===== src/rtl/imem_loader_if.sv =====
// Byte-stream input and instruction-memory write port of the boot image loader.
// The loader is the slave; the boot source / memory side is the master.
interface imem_loader_if #(
    parameter int unsigned CPU_WIDTH   = 32,
    parameter int unsigned INSTR_WIDTH = 32
);
    logic                   start;
    logic [7:0]             byte_data;
    logic                   byte_valid;
    logic                   byte_ready;
    logic                   we;
    logic [CPU_WIDTH-1:0]   waddr;
    logic [INSTR_WIDTH-1:0] wdata;
    logic                   cpu_hold;
    logic                   done;
    logic                   err;
    logic [15:0]            words;

    modport master (
        output start, byte_data, byte_valid,
        input  byte_ready, we, waddr, wdata, cpu_hold, done, err, words
    );

    modport slave (
        input  start, byte_data, byte_valid,
        output byte_ready, we, waddr, wdata, cpu_hold, done, err, words
    );
endinterface


===== src/rtl/imem_loader.sv =====
// Boot-time instruction memory loader: header (word count), N little-endian words,
// checksum trailer. Keeps the CPU held in reset until a verified image is written.
module imem_loader #(
    parameter int unsigned DEPTH_WORDS = 1024,
    parameter logic [31:0] BASE_ADDR   = 32'h0000_0000
) (
    input  logic        clk,
    input  logic        rst,
    imem_loader_if.slave bus
);
    typedef enum logic [2:0] {IDLE, HDR, DATA, CHK, DONE, ERR} state_t;

    state_t      state, state_nxt;
    logic [1:0]  bcnt;
    logic [31:0] shreg;
    logic [31:0] csum;
    logic [15:0] n;
    logic [15:0] words;
    logic        we;
    logic [31:0] waddr;
    logic [31:0] wdata;
    logic        done;
    logic        err;
    logic        hold;

    logic        accept;
    logic        group_done;
    logic        restart;
    logic [31:0] assembled;
    logic [31:0] n_ext;

    assign bus.byte_ready = (state == HDR) || (state == DATA) || (state == CHK);
    assign accept         = bus.byte_valid && bus.byte_ready;
    assign group_done     = accept && (bcnt == 2'd3);
    // Incoming byte lands on top; after four shifts the first byte sits in [7:0].
    assign assembled      = {bus.byte_data, shreg[31:8]};
    assign n_ext          = {16'h0000, assembled[15:0]};
    assign restart        = bus.start && ((state == IDLE) || (state == DONE) || (state == ERR));

    assign bus.we       = we;
    assign bus.waddr    = waddr;
    assign bus.wdata    = wdata;
    assign bus.done     = done;
    assign bus.err      = err;
    assign bus.cpu_hold = hold;
    assign bus.words    = words;

    always_comb begin
        state_nxt = state;
        unique case (state)
            IDLE, DONE, ERR: if (bus.start) state_nxt = HDR;
            HDR: if (group_done) begin
                if (n_ext > DEPTH_WORDS)          state_nxt = ERR;
                else if (assembled[15:0] == '0)   state_nxt = CHK;
                else                              state_nxt = DATA;
            end
            DATA: if (group_done && ((words + 16'd1) == n)) state_nxt = CHK;
            CHK: if (group_done) state_nxt = (assembled == csum) ? DONE : ERR;
            default: state_nxt = IDLE;
        endcase
    end

    // Word count and checksum update on the same edge that raises we, so the
    // trailer compare already includes the final word even when it overlaps.
    always_ff @(posedge clk or posedge rst) begin
        if (rst) begin
            state <= IDLE;
            bcnt  <= '0;
            shreg <= '0;
            csum  <= '0;
            n     <= '0;
            words <= '0;
            we    <= 1'b0;
            waddr <= '0;
            wdata <= '0;
            done  <= 1'b0;
            err   <= 1'b0;
            hold  <= 1'b1;
        end else begin
            state <= state_nxt;
            we    <= 1'b0;
            done  <= (state_nxt == DONE);
            err   <= (state_nxt == ERR);
            hold  <= (state_nxt != DONE);
            if (restart) begin
                bcnt  <= '0;
                shreg <= '0;
                words <= '0;
                csum  <= '0;
            end else if (accept) begin
                bcnt  <= bcnt + 2'd1;
                shreg <= assembled;
                if (group_done && (state == HDR)) begin
                    n <= assembled[15:0];
                end
                if (group_done && (state == DATA)) begin
                    we    <= 1'b1;
                    wdata <= assembled;
                    waddr <= BASE_ADDR + {14'h0000, words, 2'b00};
                    words <= words + 16'd1;
                    csum  <= csum + assembled;
                end
            end
        end
    end
endmodule


===== src/flat_wrapper.sv =====
// flat-port wrapper written by rule: the top's interface ports become plain ports
module imem_loader_flat 
#(
    parameter int unsigned DEPTH_WORDS = 1024,
    parameter logic [31:0] BASE_ADDR   = 32'h0000_0000
)
  (clk, rst, bus_start, bus_byte_data, bus_byte_valid, bus_byte_ready, bus_we, bus_waddr, bus_wdata, bus_cpu_hold, bus_done, bus_err, bus_words);
  imem_loader_if bus_i ();
  input  logic clk;
  input  logic rst;
  input wire logic [$bits(bus_i.start)-1:0] bus_start;
  input wire logic [$bits(bus_i.byte_data)-1:0] bus_byte_data;
  input wire logic [$bits(bus_i.byte_valid)-1:0] bus_byte_valid;
  output wire logic [$bits(bus_i.byte_ready)-1:0] bus_byte_ready;
  output wire logic [$bits(bus_i.we)-1:0] bus_we;
  output wire logic [$bits(bus_i.waddr)-1:0] bus_waddr;
  output wire logic [$bits(bus_i.wdata)-1:0] bus_wdata;
  output wire logic [$bits(bus_i.cpu_hold)-1:0] bus_cpu_hold;
  output wire logic [$bits(bus_i.done)-1:0] bus_done;
  output wire logic [$bits(bus_i.err)-1:0] bus_err;
  output wire logic [$bits(bus_i.words)-1:0] bus_words;
  assign bus_i.start = bus_start;
  assign bus_i.byte_data = bus_byte_data;
  assign bus_i.byte_valid = bus_byte_valid;
  assign bus_byte_ready = bus_i.byte_ready;
  assign bus_we = bus_i.we;
  assign bus_waddr = bus_i.waddr;
  assign bus_wdata = bus_i.wdata;
  assign bus_cpu_hold = bus_i.cpu_hold;
  assign bus_done = bus_i.done;
  assign bus_err = bus_i.err;
  assign bus_words = bus_i.words;
  imem_loader #(.DEPTH_WORDS(DEPTH_WORDS), .BASE_ADDR(BASE_ADDR)) u_core (.clk(clk), .rst(rst), .bus(bus_i));
endmodule

===== config.mk =====
export PLATFORM = ihp-sg13g2
export DESIGN_NAME = imem_loader_flat
export DESIGN_NICKNAME = d
export VERILOG_FILES = /design/src/rtl/imem_loader_if.sv /design/src/rtl/imem_loader.sv /design/src/flat_wrapper.sv
export SDC_FILE = /design/constraint.sdc
export NUM_CORES = 1
export LEC_CHECK = 0
export BUFFER_PORTS_ARGS = -buffer_cell sg13g2_buf_2
export CAP_MARGIN = 5
export CORE_UTILIZATION = 50
export CTS_CLUSTER_SIZE = 4
export DETAILED_ROUTE_END_ITERATION = 8
export PLACE_DENSITY = 0.74
export SYNTH_ARGS = -nofsm -noshare
export SYNTH_HDL_FRONTEND = slang
export SYNTH_SLANG_ARGS = --single-unit
export TNS_END_PERCENT = 30

===== constraint.sdc =====
create_clock -name clk -period 3.9 [get_ports clk]
set_clock_uncertainty 0.15 [all_clocks]
set_input_delay 0.975 -clock clk [delete_from_list [all_inputs] [get_ports clk]]
set_output_delay 0.975 -clock clk [all_outputs]
set_load 0.01 [all_outputs]

Word-level counts from Yosys, hierarchy flattened
Index checks and enable logic that the tools add are counted.
{ "totals": {"wordCells": 67, "register_bits": 153, "inputBits": 12} }
{ "op_classes": {"n_eq_ne": 11, "n_mux": 21, "bitwise_logic": 1, "reduce_logical": 18, "n_lt_le_gt_ge": 1, "addsub": 3} }
{ "op_table": {"columns": ["op", "n"], "rows": [
  ["$mux 32", 5],
  ["$mux 16", 3],
  ["$add 32x32->32", 1],
  ["$eq 32x32->1", 1],
  ["$add 16x1->16 const B", 1],
  ["$eq 16x16->1", 1],
  ["$gt 16x11->1 const B", 1],
  ["$logic_not 16->1", 1],
  ["$mux 3", 5],
  ["$eq 3x3->1 const B", 4],
  ["$pmux 3 s4", 1],
  ["$eq 3x2->1 const B", 2],
  ["$logic_and 1x1->1", 6],
  ["$reduce_and 3->1", 2],
  ["$mux 1", 5],
  ["$logic_or 1x1->1", 4],
  ["$mux 2", 2],
  ["$reduce_bool 2->1", 2],
  ["$eq 3x1->1 const B", 1],
  ["$logic_not 3->1", 1],
  ["$ne 3x3->1 const B", 1],
  ["$reduce_or 3->1", 1],
  ["$add 2x1->2 const B", 1],
  ["$eq 2x2->1 const B", 1],
  ["2 further kinds", 2]
]} }

Longest topological paths before layout
Gate-level depths: netlist of run 1.
{ "logic_depth": {"depth_word": 9, "depth_mapped": 19, "mapped_depth_nobuf": 13} }

Least setup slack after synthesis of run 1
No wires, ideal clock.
{ "synth_timing": {"kind": "input port to flip-flop", "from": "input bus_byte_data[0]", "to": "register u_core.csum[30]", "setup_time_ps": 117, "required_time_ps": 3633, "path_slack_ps": 1191, "stages": 11, "n_path_buf": 1, "arrival_ps": 2442, "path_cell_list": "buf_1 > a221oi_1 > nor2b_1 > a221oi_1 > or4_1 > a221oi_1 > a21oi_1 > nor2_2 > xnor2_1 > and3_1 > a21o_1"} }
{ "synth_between": {"elab_chain_cells": 4} }
{ "synth_rtl": {"columns": ["element", "line", "rtl"], "rows": [
  ["from (decl)", "flat_wrapper.sv:12", "input wire logic [$bits(bus_i.byte_data)-1:0] bus_byte_data;"],
  ["$add 32x32->32", "imem_loader.sv:101", "csum <= csum + assembled;"],
  ["$mux 32", "imem_loader.sv:96", "if (group_done && (state == DATA)) begin"],
  ["$mux 32", "imem_loader.sv:90", "end else if (accept) begin"],
  ["$mux 32", "imem_loader.sv:85", "if (restart) begin"],
  ["to (signal assigned)", "imem_loader.sv:101", null],
  ["to (decl)", "imem_loader.sv:16", "logic [31:0] csum;"]
]} }
No other way between the ends. The select of a mux whose other input is x is not followed.
A chain may end at the register's enable or synchronous reset.

Worst setup path in the final report of run 1
{ "layout_timing": {"from": "register u_core.shreg[9]", "to": "register u_core.csum[30]"} }
{ "layout_between": {"elab_chain_cells": 4} }
{ "layout_rtl": {"columns": ["element", "line", "rtl"], "rows": [
  ["from (decl)", "imem_loader.sv:15", "logic [31:0] shreg;"],
  ["from (signal assigned)", "imem_loader.sv:92", "shreg <= assembled;"],
  ["$add 32x32->32", "imem_loader.sv:101", null],
  ["$mux 32", "imem_loader.sv:96", null],
  ["$mux 32", "imem_loader.sv:90", null],
  ["$mux 32", "imem_loader.sv:85", null]
]} }
No other way between the ends. The select of a mux whose other input is x is not followed.

==> key figures, run 1 <==
Power
  • Power per cell area: around 300 nW/um^2
  • VDD IR-drop max: 4.18 mV
  • Leak pwr: 883 nW

Min path
  • Worst Hold End: u_core.bus.wdata[21]
  • Hold Path Cell Cnt: 2
  • Hold Crit Start: u_core.bus.wdata[21]
  • Worst Hold Class: flip-flop to flip-flop

Critical path
  • Worst setup path start: u_core.shreg[9]
  • WP data arrival: between 2 and 3 ns
  • Max Fanout on Critical Path: 7
  • CP max stage delay: around 0.26 ns
  • Worst EP required: about 4.0 ns
  • Reg2reg end: u_core.csum[30]
  • WS Path Type: flip-flop to flip-flop
  • Reg2Reg Launch Point: u_core.shreg[9]
  • Crit-path slowest cell: a221oi_1
  • CP Cell Sequence: or2_1 -> a221oi_1 -> o21ai_1 -> a21oi_2 -> or4_1 -> a221oi_1 -> or4_1 -> a221oi_1 -> a21oi_1 -> nor2_2 -> xnor2_1 -> and3_1 -> a21o_1
  • R2R setup slack: between 1 and 1.5 ns
  • Kind of end point of the critical path: flip-flop
  • Register-to-Register Path Depth: 13
  • Crit start category: flip-flop
  • CP dominant cell by count: a221oi_1

Synthesis
  • Ranking of synthesized cells by area: dfrbpq_1 (47%), o21ai_1 (9.1%), xnor2_1 (5.4%), nand2_1 (5.1%), buf_1 (4.9%)
  • Post-synth top cells: o21ai_1 (151), dfrbpq_1 (145), nand2_1 (105)
  • Mapped Area: 15100 um^2
  • Synth unique cells: 32
  • Synthesis Warnings: 1
  • Syn Inst Count: about 970
  • Largest area contributor in the netlist: dfrbpq_1
  • Sequential share of the synthesized area: 0.471
  • Share of Yosys cell area claimed by the top area cell type: 0.471
  • #FFs+latches synth: 145
  • Most frequent cell after synthesis: o21ai_1
  • Avg Cell Area, Syn: roughly 16 um^2
  • Synth Flop Type: dfrbpq_1

Drt
  • Via count: 6900
  • Wire length per cell: 26.5 um
  • Final ANT Viol Nets: 0
  • TritonRoute pass-1 iters: 5
  • Via density: ~6.4
  • Post-Route WL: around 29 mm
  • First DRT Iteration DRCs: between 400 and 500
  • Drc violations: 0

STA
  • RSZ-0062 raised after global routing: false
  • Final setup margin: 1.29 ns
  • Final setup vio count: 0
  • Final hold violation count: 0
  • Worst-Margin Slew: ~0.36 ns
  • Pins over their fanout limit: 1
  • Max-slew headroom: 0.855
  • Final slew viol count: 0
  • Final Critical Period: 2.61 ns
  • Fmax: approximately 380 MHz
  • Hold slack: around 0.13 ns
  • Final setup TNS: 0 ns
  • Ratio of final minimum period to clock period: 0.670

Placed design
  • DP Worst Slack: approximately 1.1 ns
  • Gpl congestion: between 0.5 and 0.6
  • IO Port Bufs: 80
  • DPL Wire Length: roughly 22 mm

Die
  • Die Wd: 209 um
  • Die area: 43500 um^2
  • Row cnt: 45
  • Ports: 97
  • Starting Density: 0.511
  • Core box area: about 30000 um^2
  • TAP cells: 0
  • Die Height: around 210 um

CTS
  • PostCTS Resize Cnt: 0
  • Clock Sinks: approximately 150
  • CTS max path bufs: 3
  • # Post-CTS Setup Buffers: 0
  • Clock Latency Late Sink: roughly 0.37 ns
  • H-tree levels: 5
  • Clk root buf: buf_8
  • Clock Pin Slew Worst Setup and Hold Paths: 0.03 ns
  • CTS tree: built
  • Hold Buf Count CTS: 0
  • Number of buffers created by CTS: roughly 50

Flow run
  • Maximum capacitance violations: 0

Global routing
  • Initial antenna violation count: 0
  • Vias in the first global route: 6871
  • Largest net degree at the start of global routing: 17
  • Grt ovf: 0
  • First-pass GRT wire length: approximately 45 mm
  • Total GRT Usage: 0.0885

Status
  • Status: complete, but fails checks
  • Failing checks: max-fanout violations

Layout
  • Layout cell share with drive strength beyond 1: 0.121
  • ANT cells: 0
  • Layout Nets: ~1100
  • Synth-to-layout area growth: 13.5%
[metrics by stage]
stage,utilization,std cells,area (um^2),power [W]
after CTS,0.580,1086,17100,0.00529
after detailed placement,0.527,1022,15500,0.00351
final,0.580,1086,17100,0.00527
after global placement,0.527,1022,15500,0.00348
after global routing,0.580,1086,17100,0.00549
after floorplan,-,981,15200,0.00328
[flip-flops by register name, indices dropped and copies added (netlist names), 2 cells and up]
register	flops
u_core.bcnt	2
u_core.bus.wdata	32
u_core.state	3
u_core.shreg	24
u_core.n	16
u_core.bus.waddr	16
u_core.csum	32
u_core.bus.words	16
[layout make-up]
| class | count | area (um^2) |
|---|---|---|
| multi-input cells | 652 | 6730 |
| flip-flops and latches | 145 | 7100 |
| clock inverters | 15 | 81.6 |
| clock buffers | 49 | 1500 |
| repair buffers | 158 | 1290 |
| tie cells | 16 | 116 |
| fillers | 1562 | 12400 |
| inverters | 51 | 278 |
[placed cells by master (no fill, tap or decap), drive strengths merged, types with 25 or more instances in the layout]
cell type	instances
mux2	39
nand2	105
a21o	27
inv	66
nor3	25
a21oi	38
buf	207
nand3	49
nor2	32
dfrbpq	145
o21ai	151
xnor2	56
[metal layers]
layer   global-route usage  routed length, um
Metal4             0.00531               1430
Metal3               0.140              12700
Metal2               0.216              14600
Metal5                   0                 36
[how the worst max path moves through the flow]
stage | to | slack [ns] | cells after the start
6_report | u_core.csum[30] | 1.29 | 13
3_5_place_dp | u_core.csum[30] | 1.05 | 11
3_3_place_gp | u_core.csum[30] | 1.12 | 11
5_1_grt | u_core.csum[30] | 1.05 | 13
4_1_cts | u_core.csum[30] | 1.32 | 13
2_1_floorplan | u_core.bcnt[0] | 0.09 | 1
[critical path: cells and delay by family (launching register included)]
kind,cells,cell delay (ns)
compound gates,7,1.18
xor+xnor,1,0.11
flops,1,0.25
simple gates,5,0.80
[cell families after synthesis]
group           synth area share
buf+inv                   0.0814
xor+xnor                  0.0694
mux                       0.0470
flops                      0.471
compound gates             0.156
simple gates               0.174
other cells             0.000482
[power breakdown]
part	total [W]	switching (W)	internal (W)
Sequential	0.00260	0.000222	0.00238
Clock	0.00176	0.000538	0.00123
Combinational	0.000899	0.000514	0.000384
(Power assumes the default switching activity.)
==> inputs of run 2 (changes only) <==
--- a/config.mk
+++ b/config.mk
@@ -5,12 +5,13 @@
 export SDC_FILE = /design/constraint.sdc
 export NUM_CORES = 1
 export LEC_CHECK = 0
+export ABC_AREA = 1
 export BUFFER_PORTS_ARGS = -buffer_cell sg13g2_buf_2
 export CAP_MARGIN = 5
 export CORE_UTILIZATION = 50
 export CTS_CLUSTER_SIZE = 4
 export DETAILED_ROUTE_END_ITERATION = 8
-export PLACE_DENSITY = 0.74
+export PLACE_DENSITY = 0.75
 export SYNTH_ARGS = -nofsm -noshare
 export SYNTH_HDL_FRONTEND = slang
 export SYNTH_SLANG_ARGS = --single-unit
==> constraint.sdc (replaced) <==
create_clock -name clk -period 2.2 [get_ports clk]
set_clock_uncertainty 0.15 [all_clocks]
set_input_delay 0.55 -clock clk [delete_from_list [all_inputs] [get_ports clk]]
set_output_delay 0.55 -clock clk [all_outputs]
set_load 0.01 [all_outputs]
==> key figures, run 2 <==
Critical path
  • CP dominant cell by count: nand2_2
  • Kind of end point of the critical path: flip-flop
  • Crit-path slowest cell: dfrbpq_2
  • Crit start category: flip-flop
  • Reg2reg end: u_core.csum[31]
  • WP data arrival: 2.70 ns (-0.02 ns)
  • Max Fanout on Critical Path: 3 (-4)
  • CP max stage delay: 0.19 ns (-0.07 ns)
  • WS Path Type: flip-flop to flip-flop
  • R2R setup slack: -0.39 ns (-1.68 ns)
  • Reg2Reg Launch Point: u_core.csum[0]
  • Register-to-Register Path Depth: 29 (+16)
  • Worst EP required: 2.30 ns (-1.71 ns)

STA
  • Final slew viol count: 0 (unchanged)
  • Final setup vio count: 19 (+19)
  • Final Critical Period: 2.59 ns (-0.0196 ns)
  • Pins over their fanout limit: 1 (unchanged)
  • Final setup margin: -0.394 ns (-1.68 ns)
  • Final hold violation count: 0 (unchanged)
  • RSZ-0062 raised after global routing: true
  • Worst-Margin Slew: 0.380 ns (+0.0159 ns)
  • Ratio of final minimum period to clock period: 1.18 (+0.509)
  • Fmax: 386 MHz (+0.75%)
  • Max-slew headroom: 0.848 (-0.00634)

Power
  • Leak pwr: 700 nW (-21%)
  • VDD IR-drop max: 16.9 mV (+300%)
  • Power per cell area: 661 nW/um^2 (+110%)
  • Final Power: 0.0116 W (+120%)

CTS
  • CTS tree: built
  • Hold Buf Count CTS: 0 (unchanged)
  • H-tree levels: 5 (unchanged)
  • Number of buffers created by CTS: 49 (unchanged)
  • Clock Sinks: 145 (unchanged)
  • Clock Pin Slew Worst Setup and Hold Paths: 0.03 ns (about the same)
  • CTS max path bufs: 3 (unchanged)
  • Clk root buf: buf_8
  • Clock Latency Late Sink: 0.37 ns (about the same)

Global routing
  • Vias in the first global route: 7175 (+4.4%)
  • Initial antenna violation count: 0 (unchanged)
  • Total GRT Usage: 0.101 (+0.0125)
  • First-pass GRT wire length: 46.7 mm (+4.6%)
  • Largest net degree at the start of global routing: 17 (unchanged)
  • Grt ovf: 0 (unchanged)

Synthesis
  • Largest area contributor in the netlist: dfrbpq_1
  • Synth unique cells: 29 (-9.4%)
  • Mapped Area: 13700 um^2 (-9.0%)
  • Sequential share of the synthesized area: 0.518 (+0.0464)
  • #FFs+latches synth: 145 (unchanged)
  • Post-synth top cells: nand2_1 (191), o21ai_1 (146), dfrbpq_1 (145)
  • Avg Cell Area, Syn: 14.5 um^2 (-6.8%)
  • Synthesis Warnings: 1 (unchanged)
  • Share of Yosys cell area claimed by the top area cell type: 0.518 (+0.0464)
  • Most frequent cell after synthesis: nand2_1
  • Syn Inst Count: 943 (-2.4%)
  • Synth Flop Type: dfrbpq_1
  • Ranking of synthesized cells by area: dfrbpq_1 (52%), nand2_1 (10%), o21ai_1 (9.7%), inv_1 (5.5%), nor2_1 (3.3%)

Layout
  • Layout cell share with drive strength beyond 1: 0.168 (+0.0478)
  • ANT cells: 0 (unchanged)
  • Commonest non-fill, non-tap cells in the layout: nand2_1 (186), buf_1 (186), inv_1 (153), o21ai_1 (146), dfrbpq_1 (142)
  • Utilization after layout: 0.652 (+0.0715)
  • Post-layout instance count excluding filler cells: 1265 (+16%)
  • Fill cell count: 1344 (-14%)
  • Post-route cell area: 17500 um^2 (+2.3%)
  • Synth-to-layout area growth: 27.6%
  • Layout Nets: 1264 (+16%)
  • Biggest regs: u_core.bus.wdata: 32 flops, u_core.csum: 32 flops, u_core.shreg: 24 flops

Placed design
  • Gpl congestion: 0.508 (+0.65%)
  • Placement Cell Area: 15300 um^2 (-1.2%)
  • DPL Wire Length: 21.9 mm (+0.79%)
  • Post-Place Cells: 1144 (+12%)
  • IO Port Bufs: 80 (unchanged)

Die
  • TAP cells: 0 (unchanged)
  • Ports: 97 (unchanged)
  • Die Height: 201 um (-3.8%)
  • Die area: 40300 um^2 (-7.5%)
  • Starting Density: 0.511 (about the same)
  • Row cnt: 43 (-4.4%)
  • Die Wd: 201 um (-3.8%)
  • Core box area: 26800 um^2 (-8.9%)

Drt
  • Drc violations: 0 (unchanged)
  • Via density: 5.68 (-11%)
  • Via count: 7185 (+4.1%)
  • Final ANT Viol Nets: 0 (unchanged)
  • Wire length per cell: 23.7 um (-11%)
  • Post-Route WL: 29.9 mm (+4.0%)
  • First DRT Iteration DRCs: 420 (+1.9%)
  • TritonRoute pass-1 iters: 5 (unchanged)

Flow run
  • Maximum capacitance violations: 0 (unchanged)

Min path
  • Hold Path Cell Cnt: 2 (unchanged)
  • Worst Hold End: u_core.bus.wdata[30]
  • Hold Crit Start: u_core.bus.wdata[30]
  • Worst Hold Class: flip-flop to flip-flop

Status
  • Status: complete, but fails checks
  • Failing checks: max-fanout violations, negative setup slack
-- run 2: cell count changes in the layout (fill, tap and decap cells not counted), sizes merged, moves of 27 or more --
cell	previous run	this run
buf	207	337
inv	66	155
mux2	39	1
nand2	105	227
nor2	32	69
xnor2	56	29
-- run 2: cell families after synthesis --
kind of cell / after synthesis / synth area share
buffers and inverters: 185 / 0.0806
AOI/OAI and AO/OA: 189 / 0.127
xor gates and xnor gates: 40 / 0.0423
DFF: 145 / 0.518
and+or+nand+nor: 382 / 0.231
other: 1 / 0.000529
muxes: 1 / 0.00132
-- run 2: timing repair --
action,4_1_cts,5_1_grt
pin swaps,5,8
gates resized for setup,8,27
setup buffers,75,13
setup endpoints to repair,13,24
-- run 2: power by group --
| group | internal, W | total, W | switching, W |
|---|---|---|---|
| clock | 0.00217 | 0.00312 | 0.000947 |
| combinational | 0.00128 | 0.00319 | 0.00191 |
| sequential | 0.00485 | 0.00526 | 0.000409 |
-- run 2: area by class of cell --
class,instances,area [um^2],area share
multi-input combinational,612,5540,0.317
inverter,140,766,0.0438
timing repair buffer,288,2380,0.136
sequential,145,7110,0.406
clock buffer,49,1500,0.0860
clock inverter,15,81.6,0.00467
tie,16,116,0.00664
-- run 2: worst max path at each step --
stage | start | end | slack (ns) | cells after the start
after floorplan | u_core.shreg[8] | u_core.csum[31] | -0.07 | 30
after global routing | u_core.csum[0] | u_core.csum[30] | -0.59 | 31
final | u_core.csum[0] | u_core.csum[31] | -0.39 | 29
after global placement | u_core.csum[0] | u_core.csum[31] | -0.12 | 30
after CTS | u_core.shreg[8] | u_core.csum[31] | -0.27 | 30
after detailed placement | u_core.csum[0] | u_core.csum[31] | -0.29 | 30
-- run 2: layer usage --
layer,up-vias,wire [um],track usage
Metal1,3710,-,-
Metal3,239,13000,0.157
Metal2,3236,15200,0.251
Metal4,0,1650,0.00610
Metal5,-,0,0
-- run 2: through the flow --
| step | TNS, ns | hold slack (ns) | worst slack, ns |
|---|---|---|---|
| 4_1_cts | -3.07 | 0.139 | -0.271 |
| 3_3_place_gp | -0.706 | 0.126 | -0.119 |
| 2_1_floorplan | -0.308 | 0.118 | -0.0715 |
| 5_1_grt | -7.58 | 0.150 | -0.586 |
| 6_report | -4.07 | 0.133 | -0.394 |
| 3_5_place_dp | -2.02 | 0.131 | -0.291 |
-- run 2: worst max-delay path, delay by kind of cell (launching register included) --
family	cells	cell delay (ns)
compound gates	1	0.18
flops	1	0.19
simple gates	28	1.96
==> inputs of run 3 (changes only) <==
--- a/config.mk
+++ b/config.mk
@@ -8,10 +8,9 @@
 export ABC_AREA = 1
 export BUFFER_PORTS_ARGS = -buffer_cell sg13g2_buf_2
 export CAP_MARGIN = 5
-export CORE_UTILIZATION = 50
+export CORE_UTILIZATION = 40
 export CTS_CLUSTER_SIZE = 4
 export DETAILED_ROUTE_END_ITERATION = 8
-export PLACE_DENSITY = 0.75
 export SYNTH_ARGS = -nofsm -noshare
 export SYNTH_HDL_FRONTEND = slang
 export SYNTH_SLANG_ARGS = --single-unit
==> key figures, run 3 (synthesis gave the netlist of run 2 again) <==
Status
  • Status: complete, but fails checks
  • Failing checks: max-fanout violations, negative setup slack

Drt
  • Drc violations: 0 (unchanged)
  • Post-Route WL: 30.6 mm (+2.1%)
  • Final ANT Viol Nets: 0 (unchanged)
  • Via density: 5.53 (-2.6%)
  • First DRT Iteration DRCs: 367 (-13%)
  • Wire length per cell: 23.7 um (about the same)
  • TritonRoute pass-1 iters: 4 (-1)
  • Via count: 7148 (-0.51%)

Power
  • Leak pwr: 1090 nW (+56%)
  • Pint: 0.00831 W (about the same)
  • VDD IR-drop max: 15.5 mV (-8.7%)
  • Sequential share of power: 0.454 (about the same)
  • Gate power share: 0.275 (about the same)
  • Clk pwr share: 0.271 (about the same)
  • Sw frac: 0.281 (-0.000927)
  • Switching power: 0.00325 W (-0.44%)
  • Power per cell area: 656 nW/um^2 (-0.83%)

STA
  • Pins over their fanout limit: 1 (unchanged)
  • Fmax: 392 MHz (+1.7%)
  • Max-slew headroom: 0.879 (+0.0303)
  • Final Critical Period: 2.55 ns (-0.0429 ns)
  • Final slew viol count: 0 (unchanged)
  • Final setup vio count: 17 (-2)
  • Final hold violation count: 0 (unchanged)
  • Ratio of final minimum period to clock period: 1.16 (-0.0195)
  • RSZ-0062 raised after global routing: true
  • Final setup margin: -0.351 ns (+0.0429 ns)
  • Worst-Margin Slew: 0.304 ns (-0.0761 ns)

Flow run
  • Maximum capacitance violations: 0 (unchanged)

CTS
  • H-tree levels: 5 (unchanged)
  • Number of buffers created by CTS: 49 (unchanged)
  • CTS tree: built
  • Clk root buf: buf_8
  • Clock Latency Late Sink: 0.38 ns (about the same)
  • Clock Sinks: 145 (unchanged)
  • Clock Pin Slew Worst Setup and Hold Paths: 0.03 ns (about the same)
  • CTS max path bufs: 3 (unchanged)

Die
  • TAP cells: 0 (unchanged)
  • Die Wd: 220 um (+9.7%)
  • Die Height: 220 um (+9.7%)
  • Ports: 97 (unchanged)
  • Die area: 48500 um^2 (+20%)
  • Row cnt: 48 (+12%)
  • Starting Density: 0.409 (-0.102)
  • Core box area: 33500 um^2 (+25%)

Placed design
  • IO Port Bufs: 80 (unchanged)
  • Gpl congestion: 0.502 (-1.1%)
  • DP Worst Slack: -0.223 ns (+0.0686 ns)
  • Post-Place Cells: 1149 (+0.44%)
  • DPL Wire Length: 22.8 mm (+4.1%)

Min path
  • Hold Path Cell Cnt: 2 (unchanged)
  • Worst Hold End: u_core.bus.wdata[4]
  • Hold Crit Start: u_core.bus.wdata[4]
  • Worst Hold Class: flip-flop to flip-flop

Layout
  • Biggest regs: u_core.bus.wdata: 32 flops, u_core.csum: 32 flops, u_core.shreg: 24 flops
  • Layout cell share with drive strength beyond 1: 0.172 (+0.00345)
  • Layout Nets: 1291 (+2.1%)
  • Most common cell after layout, fill and taps aside: buf_1
  • Commonest non-fill, non-tap cells in the layout: buf_1 (214), nand2_1 (184), inv_1 (146), o21ai_1 (146), dfrbpq_1 (141)
  • Synth-to-layout area growth: 28.5%
  • ANT cells: 0 (unchanged)
  • Post-layout instance count excluding filler cells: 1292 (+2.1%)
  • Fill cell count: 1952 (+45%)

Critical path
  • Register-to-Register Path Depth: 29 (unchanged)
  • Max Fanout on Critical Path: 3 (unchanged)
  • WS Path Type: flip-flop to flip-flop
  • R2R setup slack: -0.35 ns (+0.04 ns)
  • CP max stage delay: 0.19 ns (about the same)
  • Worst EP required: 2.30 ns (about the same)
  • Kind of end point of the critical path: flip-flop
  • Crit-path slowest cell: dfrbpq_2
  • Reg2Reg Launch Point: u_core.csum[0]
  • CP dominant cell by count: buf_1
  • Crit start category: flip-flop
  • WP data arrival: 2.65 ns (-0.05 ns)
  • Reg2reg end: u_core.csum[12]

Global routing
  • First-pass GRT wire length: 47.1 mm (+0.66%)
  • Grt ovf: 0 (unchanged)
  • Total GRT Usage: 0.0837 (-0.0173)
  • Initial antenna violation count: 0 (unchanged)
  • Vias in the first global route: 7137 (-0.53%)
  • Largest net degree at the start of global routing: 17 (unchanged)
[run 3: changes by cell type in the layout (fill, tap and decap cells not counted), moves of 2 or more]
cell	previous run	this run
buf_1	186	214
inv_1	153	146
inv_2	2	9
buf_8	40	34
buf_2	95	100
nand2_1	186	184
nand2_2	41	43
nor2_1	62	60
nor2_2	7	9
[run 3: area by class of cell]
cell class	count	area, um^2	share of cell area
clock inverter	15	81.6	0.00463
tie	16	116	0.00659
timing repair buffer	315	2480	0.141
inverter	140	778	0.0442
sequential	145	7110	0.403
multi-input combinational	612	5550	0.315
clock buffer	49	1500	0.0853
[run 3: per-layer routing]
layer	global-route usage	vias up	part of all wire	wire, um
Metal5	0	-	0.000065	2
Metal4	0.00208	2	0.043	1330
Metal3	0.136	189	0.44	13500
Metal2	0.204	3193	0.51	15700
Metal1	-	3764	-	-
[run 3: worst max path at each step]
stage | startpoint | end | slack (ns) | cells after the start
after floorplan | u_core.shreg[8] | u_core.csum[31] | -0.07 | 30
after global placement | u_core.bus.words[0] | u_core.bus.err | -0.15 | 24
after detailed placement | u_core.csum[0] | u_core.csum[31] | -0.22 | 30
after CTS | u_core.csum[0] | u_core.csum[31] | -0.19 | 30
after global routing | u_core.csum[0] | u_core.csum[12] | -0.60 | 29
final | u_core.csum[0] | u_core.csum[12] | -0.35 | 29
[run 3: repair_timing]
action / in CTS / in global routing
setup endpoints to repair: 13 / 45
pin swaps: 11 / 16
setup buffers: 68 / 36
gates resized for setup: 14 / 24
hold buffers: 0 / 0
[run 3: worst max-delay path: cells and delay by family (launching register included)]
family | cells | cell delay, ns
buffers and inverters | 14 | 0.99
flip-flops | 1 | 0.19
AND/OR/NAND/NOR | 13 | 0.90
AO/OA/AOI/OAI | 2 | 0.20
[run 3: per-stage QoR]
stage / util / area, um^2 / setup TNS [ns] / hold slack (ns) / power, W
6_report: 0.526 / 17600 / -2.71 / 0.134 / 0.0116
5_1_grt: 0.526 / 17600 / -7.54 / 0.145 / 0.0122
4_1_cts: 0.521 / 17500 / -1.82 / 0.138 / 0.0115
3_5_place_dp: 0.458 / 15400 / -1.69 / 0.130 / 0.00826
3_3_place_gp: 0.458 / 15400 / -0.974 / 0.129 / 0.00820
2_1_floorplan: - / 13800 / -0.308 / 0.118 / 0.00706
[run 3: power groups by stage]
stage	clock, W	sequential (W)	combinational (W)
after floorplan	0	0.00525	0.00181
after global placement	0	0.00526	0.00294
after detailed placement	0	0.00527	0.00299
after CTS	0.00315	0.00526	0.00313
after global routing	0.00328	0.00533	0.00358
final	0.00313	0.00525	0.00318
